[config.mk]
export PLATFORM = ihp-sg13g2
export DESIGN_NAME = demux_1x4_stream
export DESIGN_NICKNAME = d
export VERILOG_FILES = /design/src/rtl/demux_1x4_stream.sv
export SDC_FILE = /design/constraint.sdc
export NUM_CORES = 1
export LEC_CHECK = 0
export BUFFER_PORTS_ARGS = -buffer_cell sg13g2_buf_4
export CORE_AREA = 20 20 116 119
export DETAILED_ROUTE_END_ITERATION = 12
export DIE_AREA = 0 0 136 139
export GPL_ROUTABILITY_DRIVEN = 0
export HOLD_SLACK_MARGIN = 0.06
export PLACE_DENSITY = 0.82
export SETUP_SLACK_MARGIN = 0.02
export SKIP_LAST_GASP = 1
export SYNTH_ARGS = -nofsm -noshare
export SYNTH_HDL_FRONTEND = slang
export SYNTH_SLANG_ARGS = --single-unit
[constraint.sdc]
create_clock -name clk -period 1.3 [get_ports clk]
set_clock_uncertainty 0.2 [all_clocks]
set_input_delay 0.065 -clock clk [delete_from_list [all_inputs] [get_ports clk]]
set_output_delay 0.065 -clock clk [all_outputs]
set_load 0.005 [all_outputs]
[src/rtl/demux_1x4_stream.sv]
// demux_1x4_stream: 1-to-4 packet-aware stream demultiplexer.
// Each channel has a single output register. A packet stays locked to the
// channel chosen by its first beat until the beat carrying s_last.
// Optional feature macro: DEMUX_PKT_CNT_EN enables the per-channel 16-bit
// packet counters. When it is undefined, pkt_cnt is tied to zero.
module demux_1x4_stream #(
    parameter int unsigned W = 8
) (
    input  logic           clk,
    input  logic           reset_n,
    input  logic [W-1:0]   s_data,
    input  logic [1:0]     s_sel,
    input  logic           s_valid,
    input  logic           s_last,
    output logic           s_ready,
    output logic [4*W-1:0] m_data,
    output logic [3:0]     m_valid,
    output logic [3:0]     m_last,
    input  logic [3:0]     m_ready,
    output logic [63:0]    pkt_cnt
);

    localparam int unsigned NCH = 4;
    localparam int unsigned CW  = 16;

    localparam logic [0:0] IDLE  = 1'b0;
    localparam logic [0:0] ROUTE = 1'b1;

    logic [0:0]            state_q, state_d;
    logic [1:0]            lock_ch_q, lock_ch_d;
    logic [NCH-1:0][W-1:0] data_q, data_d;
    logic [NCH-1:0]        valid_q, valid_d;
    logic [NCH-1:0]        last_q, last_d;
    logic [1:0]            tgt_ch;
    logic                  accept;

    // Target channel selection and upstream handshake.
    // The target register must be empty or draining this cycle.
    always_comb begin
        tgt_ch  = (state_q == ROUTE) ? lock_ch_q : s_sel;
        s_ready = reset_n & (~valid_q[tgt_ch] | m_ready[tgt_ch]);
        accept  = s_valid & s_ready;
    end

    // Per-channel output registers: the channel loads on an accepted beat
    // and clears its valid bit when drained.
    always_comb begin
        data_d  = data_q;
        valid_d = valid_q;
        last_d  = last_q;
        for (int k = 0; k < NCH; k++) begin
            if (accept && (tgt_ch == 2'(k))) begin
                data_d[k]  = s_data;
                last_d[k]  = s_last;
                valid_d[k] = 1'b1;
            end else if (valid_q[k] && m_ready[k]) begin
                valid_d[k] = 1'b0;
            end
        end
    end

    // Packet lock FSM. A multi-beat packet locks onto its first beat's channel.
    always_comb begin
        state_d   = state_q;
        lock_ch_d = lock_ch_q;
        case (state_q)
            IDLE: begin
                if (accept && !s_last) begin
                    state_d   = ROUTE;
                    lock_ch_d = s_sel;
                end
            end
            ROUTE: begin
                if (accept && s_last) begin
                    state_d = IDLE;
                end
            end
            default: state_d = IDLE;
        endcase
    end

    // State and channel registers.
    always_ff @(posedge clk or negedge reset_n) begin
        if (!reset_n) begin
            state_q   <= IDLE;
            lock_ch_q <= 2'd0;
            data_q    <= '0;
            valid_q   <= '0;
            last_q    <= '0;
        end else begin
            state_q   <= state_d;
            lock_ch_q <= lock_ch_d;
            data_q    <= data_d;
            valid_q   <= valid_d;
            last_q    <= last_d;
        end
    end

    assign m_data  = data_q;
    assign m_valid = valid_q;
    assign m_last  = last_q;

`ifdef DEMUX_PKT_CNT_EN
    logic [NCH-1:0][CW-1:0] cnt_q, cnt_d;

    // Count each packet once, on its last beat; each counter wraps naturally.
    always_comb begin
        cnt_d = cnt_q;
        if (accept && s_last) begin
            cnt_d[tgt_ch] = cnt_q[tgt_ch] + CW'(1);
        end
    end

    // Packet counter registers.
    always_ff @(posedge clk or negedge reset_n) begin
        if (!reset_n) begin
            cnt_q <= '0;
        end else begin
            cnt_q <= cnt_d;
        end
    end

    assign pkt_cnt = cnt_q;
`else
    assign pkt_cnt = '0;
`endif

endmodule

==> metrics.md, run 1 <==
| Metric | Value |
|---|---|
| Design area | 5320 sq um |
| Ports | 123 |
| Hold violation count in the final report | 0 |
| Clock buffer depth | 2 |
| Crit share post-route | 116% |
| DIE AREA | 18900 sq um |
| Drt drc | 0 |
| Iter 0 DRT Violations | 67 |
| Worst-margin pin slew | 238 ps |
| WS Path Type | reg -> out |
| Area of the mapped netlist | 3720 sq um |
| Yosys reg bits | 43 |
| Via density | approximately 4.7 |
| CTS tree | done |
| Max FO, Critical Path | 4 |
| Crit path cell chain | buf_8 > mux2_2 > buf_8 > mux2_1 > mux2_1 > and2_1 > buf_8 |
| DP Area | 4660 sq um |
| Yosys warning count | 1 |
| Routed WL | 8910 microns |
| Outcome | complete, but fails checks |
| CP startpoint kind | register |
| Initial antenna violation count | 0 |
| Top-area cell type share of the netlist area | a little under three fifths |
| Area leader, netlist | dfrbpq_1 |
| Via count | about 1400 |
| Failing checks | negative setup slack |
| Drt first pass iters | 4 |
| Antenna diodes | 0 |
| Hold Path Class | in -> reg |
| Number of global-route vias before repair | 1596 |
| Power density cells | 952 nW/um^2 |
| Final ANT Viol Nets | 0 |
| Max Slew Vio Count | 0 |
| Commonest non-fill, non-tap cells in the layout | 67 x buf_4, 64 x tielo, 42 x dfrbpq_1 |
| Max-fanout violation count | 0 |
| Die Ht | 139 microns |
| # Taps | 0 |
| Min Clock Period, post-route | 1510 ps |
| Syn avg cell area | 20.3 sq um |
| Pleak | 281 nW |
| Post-Synthesis Cells | 183 |
| Initial Util | around two fifths |
| TritonCTS buffer count | 9 |
| Unrepaired setup endpoints after global routing | true |
| Crit path required time | 1030 ps |
| Metal3 wire length | 4130 microns |
| Register area | 2110 sq um |
| TritonCTS Sinks | 43 |
| Worst path max stage delay | 200 ps |
| VDD IR max | about 5.7 mV |
| # H-tree levels | 3 |
| Post-DP HPWL | ~6800 microns |
| Largest net degree at the start of global routing | 9 |
| Row count | 25 |
| Post-synth cell types | 24 |
| Final setup margin | -206 ps |
| Sequential fraction of the synthesis area | 56.6% |
| Fill count | between 400 and 500 |
| Area Growth Syn to Fin | 43.0% |
| Gr usage total | 6.38% |
| Port Buffers | just under 60 |
| Final setup vio count | 35 |
| Commonest non-fill, non-tap cell in the layout | buf_4 |
| Clock transition at path regs | approximately 40 ps |
| Fraction of layout instances using a drive strength above 1 | roughly 31% |
| Hold path depth | 5 |
| Main area contributors after synthesis | dfrbpq_1 57%, mux2_1 20%, buf_1 12% |
| Grt ovf | 0 |
| Wire per inst | about 30 microns |
| Slowest CP cell | dfrbpq_2 |
| Arrival time at the worst endpoint | 1240 ps |
| DIE WIDTH | between 100 and 150 microns |
| Root buf cell | buf_4 |
| Final Net Count | around 310 |
| Max transition margin | 90.5% |
| Fmax | 664 MHz |
| TNS Setup | -3450 ps |
| First-pass GRT wire length | 12400 microns |
| Worst Reg-to-Reg Cells | 7 |
| Metal4 WL | 180 microns |
| Most frequent CP cell | buf_8 |
| Worst-Skew Late Latency | 230 ps |
| CP endpoint kind | primary output |
| Core ar. | 9030 sq um |
| Metal2 WL | roughly 4600 microns |
| Max-cap violations | 0 |
| Multi-input gate area | around 1100 sq um |
## timing repair
action | CTS | global route
setup buffers | 9 | 5
endpoints found under the setup margin | 39 | 52
hold endpoints to repair | 48 | 0
pin swaps | 4 | 6
gates resized for setup | 12 | 12
hold buffers | 16 | 0
## registers in the layout, summed over array words and instances, names as in the netlist
name and flops:
lock_ch_q 2, m_data 32, m_last 4, m_valid 4, state_q 1
## critical path, delay by kind of cell, from the launching register on
kind	cells	cell delay [ps]
flip-flops	1	200
AND/OR/NAND/NOR	1	110
multiplexers	3	460
buffers and inverters	3	240
## power breakdown
part	internal, mW	switching (mW)
combinational	1.17	0.511
clock	0.266	0.288
sequential	2.61	0.217
## per-stage QoR
step / worst slack, ps / hold WS [ps] / total power [mW] / util (%) / instances
floorplan: 77.5 / -38.0 / 3.41 / - / 246
global placement: -86.0 / 45.7 / 4.26 / 51.6 / 255
detailed placement: -124 / 47.7 / 4.30 / 51.6 / 255
CTS: -202 / 101 / 5.02 / 57.9 / 294
global route: -267 / 89.7 / 5.29 / 58.9 / 298
finish: -206 / 93.5 / 5.06 / 58.9 / 298
## worst paths after layout
path / from / endpoint / slack (ps)
setup / recovery: state_q / s_ready / -210
hold / removal: m_ready[2] / m_valid[2] / 90
setup reg to reg: state_q / m_data[1] / -160
hold reg to reg: m_data[6] / m_data[6] / 120
max in group asynchronous: reset_n / m_data[23] / 80
min in group asynchronous: reset_n / m_last[3] / 200
## routing by layer
metal	global-route usage, %	up-vias	share of wire, %
Metal4	0	0	2.0
Metal3	10.8	16	46
Metal2	15.1	638	52
Metal5	0	-	0
Metal1	-	749	-
## synth_stat cells
cell       n
a22oi_1    1
nor4_2     1
and3_2     1
nand3b_1   1
a21oi_1    1
buf_4      4
buf_2      1
nor2b_2    1
nand3_1    2
mux2_2     1
a21o_1     2
nor2b_1    1
nor3_1     1
or2_1      1
nand2b_1   4
tielo      1
mux4_1     1
nor2_2     1
mux2_1    42
and2_1     1
nand2_1    5
dfrbpq_1  43
buf_1     64
inv_1      2
## kinds of logic after synthesis
family	synth area share (%)
AOI/OAI and AO/OA	1.22
muxes	22.0
and+or+nand+nor	5.32
DFF	56.6
other	0.195
buffers and inverters	14.6
## area by class of cell
cell class,count,area share (%)
Clock buffer,9,2.46
Inverter,2,0.205
Multi-Input combinational cell,68,20.2
Timing Repair Buffer,107,28.3
Clock inverter,5,0.512
Sequential cell,43,39.6
Tie cell,64,8.73
Power figures use the tool's default switching activity.
==> run 2: changes to the inputs <==
CORE_AREA = 20 20 108 111   (was 20 20 116 119)
DIE_AREA = 0 0 128 131   (was 0 0 136 139)
PLACE_DENSITY = 0.91   (was 0.82)
clock period = 1.9 ns   (was 1.3 ns; I/O delays follow)
==> metrics.md, run 2 (synthesis results as in run 1) <==
| Metric | Value |
|---|---|
| Number of global-route vias before repair | 1523 (-4.6%) |
| DIE AREA | 16800 sq um (-11%) |
| Arrival time at the worst endpoint | 1620 ps (+380 ps) |
| # H-tree levels | 3 (unchanged) |
| Crit path cell chain | dlygate4sd3_1 > buf_4 > mux2_1 > mux4_1 > nand2_1 > mux2_1 > dlygate4sd3_1 |
| Max transition margin | 90.7% (+0.18 points) |
| Die Ht | 131 microns (-5.8%) |
| Clock transition at path regs | 40 ps (about the same) |
| CP startpoint kind | input port |
| TritonCTS Sinks | 43 (unchanged) |
| Placed cells | 248 (-2.7%) |
| Commonest non-fill, non-tap cell in the layout | buf_4 |
| # Taps | 0 (unchanged) |
| Final setup margin | 189 ps (+395 ps) |
| Gr usage total | 7.00% (+0.62 points) |
| Routed WL | 8360 microns (-6.1%) |
| Dpl ws | 462 ps (+585 ps) |
| Initial Util | 48.7% (+7.5 points) |
| Post-DP HPWL | 6670 microns (-2.5%) |
| Hold Path Class | reg -> reg |
| Internal reg-to-reg setup slack | 240 ps (+400 ps) |
| Via density | 4.70 (about the same) |
| Post-CTS Setup Bufs | 0 (-9) |
| Unrepaired setup endpoints after global routing | false |
| Drt drc | 0 (unchanged) |
| Grt ovf | 0 (unchanged) |
| Max FO, Critical Path | 8 (+4) |
| Final setup vio count | 0 (-100%) |
| Final Net Count | 296 (-5.4%) |
| Number of buffers and inverters on the critical path | 3 (unchanged) |
| Slowest CP cell | dlygate4sd3_1 |
| Min Clock Period, post-route | ~1700 ps |
| Clock buffer depth | 2 (unchanged) |
| CP endpoint kind | register |
| Drt first pass iters | 4 (unchanged) |
| Largest net degree at the start of global routing | 9 (unchanged) |
| Outcome | completed |
| Antenna diodes | 0 (unchanged) |
| Worst path max stage delay | 380 ps (+180 ps) |
| Max-cap violations | 0 (unchanged) |
| TNS Setup | 0 ps (+3450 ps) |
| DIE WIDTH | 128 microns (-5.9%) |
| Worst-Skew Late Latency | 220 ps (about the same) |
| Final ANT Viol Nets | 0 (unchanged) |
| Max Slew Vio Count | 0 (unchanged) |
| Port Buffers | 58 (unchanged) |
| Worst-margin pin slew | 234 ps (-4.56 ps) |
| Max FFs per register | 32 (unchanged) |
| Beginning of the critical path | s_sel[0] |
| Utilization after layout | 66.1% (+7.2 points) |
| Power density cells | 655 nW/um^2 (-31%) |
| Core ar. | 7640 sq um (-15%) |
| VDD IR max | 6.10 mV (+7.6%) |
| Hold violation count in the final report | 0 (unchanged) |
| Reg2reg start | state_q |
| First-pass GRT wire length | 12200 microns (-1.1%) |
| WS Path Type | in -> reg |
| Crit share post-route | approximately 90% |
| Iter 0 DRT Violations | 95 (+42%) |
| TritonCTS buffer count | 9 (unchanged) |
| Fraction of layout instances using a drive strength above 1 | 25.6% (-5.6 points) |
| Area Growth Syn to Fin | 35.8% |
| Pleak | 205 nW (-27%) |
| Ports | 123 (unchanged) |
| Via count | 1322 (-5.8%) |
| Wire per inst | 29.8 microns (-0.39%) |
| Crit path required time | 1810 ps (+780 ps) |
| Row count | 23 (-8.0%) |
| Hold Startpoint | m_data[8] |
| CTS tree | done |
| Root buf cell | buf_4 |
| Cell family with most CP delay | buffers and inverters |
| Max-fanout violation count | 0 (unchanged) |
| Hold slack | 122 ps (+28.6 ps) |
| Final std cells w/o fill | 281 (-5.7%) |
| Commonest non-fill, non-tap cells in the layout | 67 x buf_4, 64 x tielo, 43 x dfrbpq_1 |
| Fmax | 584 MHz |
| Initial antenna violation count | 0 (unchanged) |
==> run 2: cell count changes in the layout (fill, tap and decap cells not counted), sizes merged <==
cell,before,now
buf,100,80
dlygate4sd3,16,19
==> run 2: power by group <==
part / switching (mW) / internal [mW]
Clock: 0.194 / 0.182
Sequential: 0.157 / 1.78
Combinational: 0.300 / 0.688
==> run 2: path summary, 6_finish.rpt <==
path,endpoint,cells past startpoint
worst min register to register,m_data[8],1
max in group asynchronous,m_data[2],5
worst min-delay path,m_data[8],1
min in group asynchronous,lock_ch_q[0],2
worst max-delay path,lock_ch_q[0],7
worst max register to register,lock_ch_q[0],5
==> run 2: cell type report <==
class                   instances  area, sq um
flip-flops and latches         43         2110
fillers                       348         2590
inverters                       2         10.9
clock buffers                   9          131
tie cells                      64          464
multi-input cells              68         1060
clock inverters                 5         27.2
repair buffers                 90         1250
==> run 2: layer usage <==
metal	GRT usage [%]	vias to the layer above	share of wire [%]	routed length, microns
Metal5	0	-	0	0
Metal4	0.109	0	1.7	146
Metal3	11.1	14	43	3630
Metal2	17.5	595	55	4590
Metal1	-	713	-	-
==> run 2: repair_timing <==
| item | 4_1_cts | 5_1_grt |
|---|---|---|
| resized for setup | 0 | 0 |
| hold buffers | 19 | 0 |
| endpoints found under the setup margin | 0 | 0 |
| hold endpoints to repair | 48 | 0 |
==> run 2: worst reg2reg max path: stages, from the launching register on <==
cell           delay [ps]
dfrbpq_1              210
mux2_1                270
mux4_1                280
nand2_1                50
mux2_1                160
dlygate4sd3_1         380
==> run 2: stage by stage <==
stage / total power, mW / cell area, sq um
detailed placement: 2.92 / 4580
CTS: 3.33 / 5050
floorplan: 2.33 / 4180
global route: 3.45 / 5050
finish: 3.31 / 5050
global placement: 2.89 / 4580
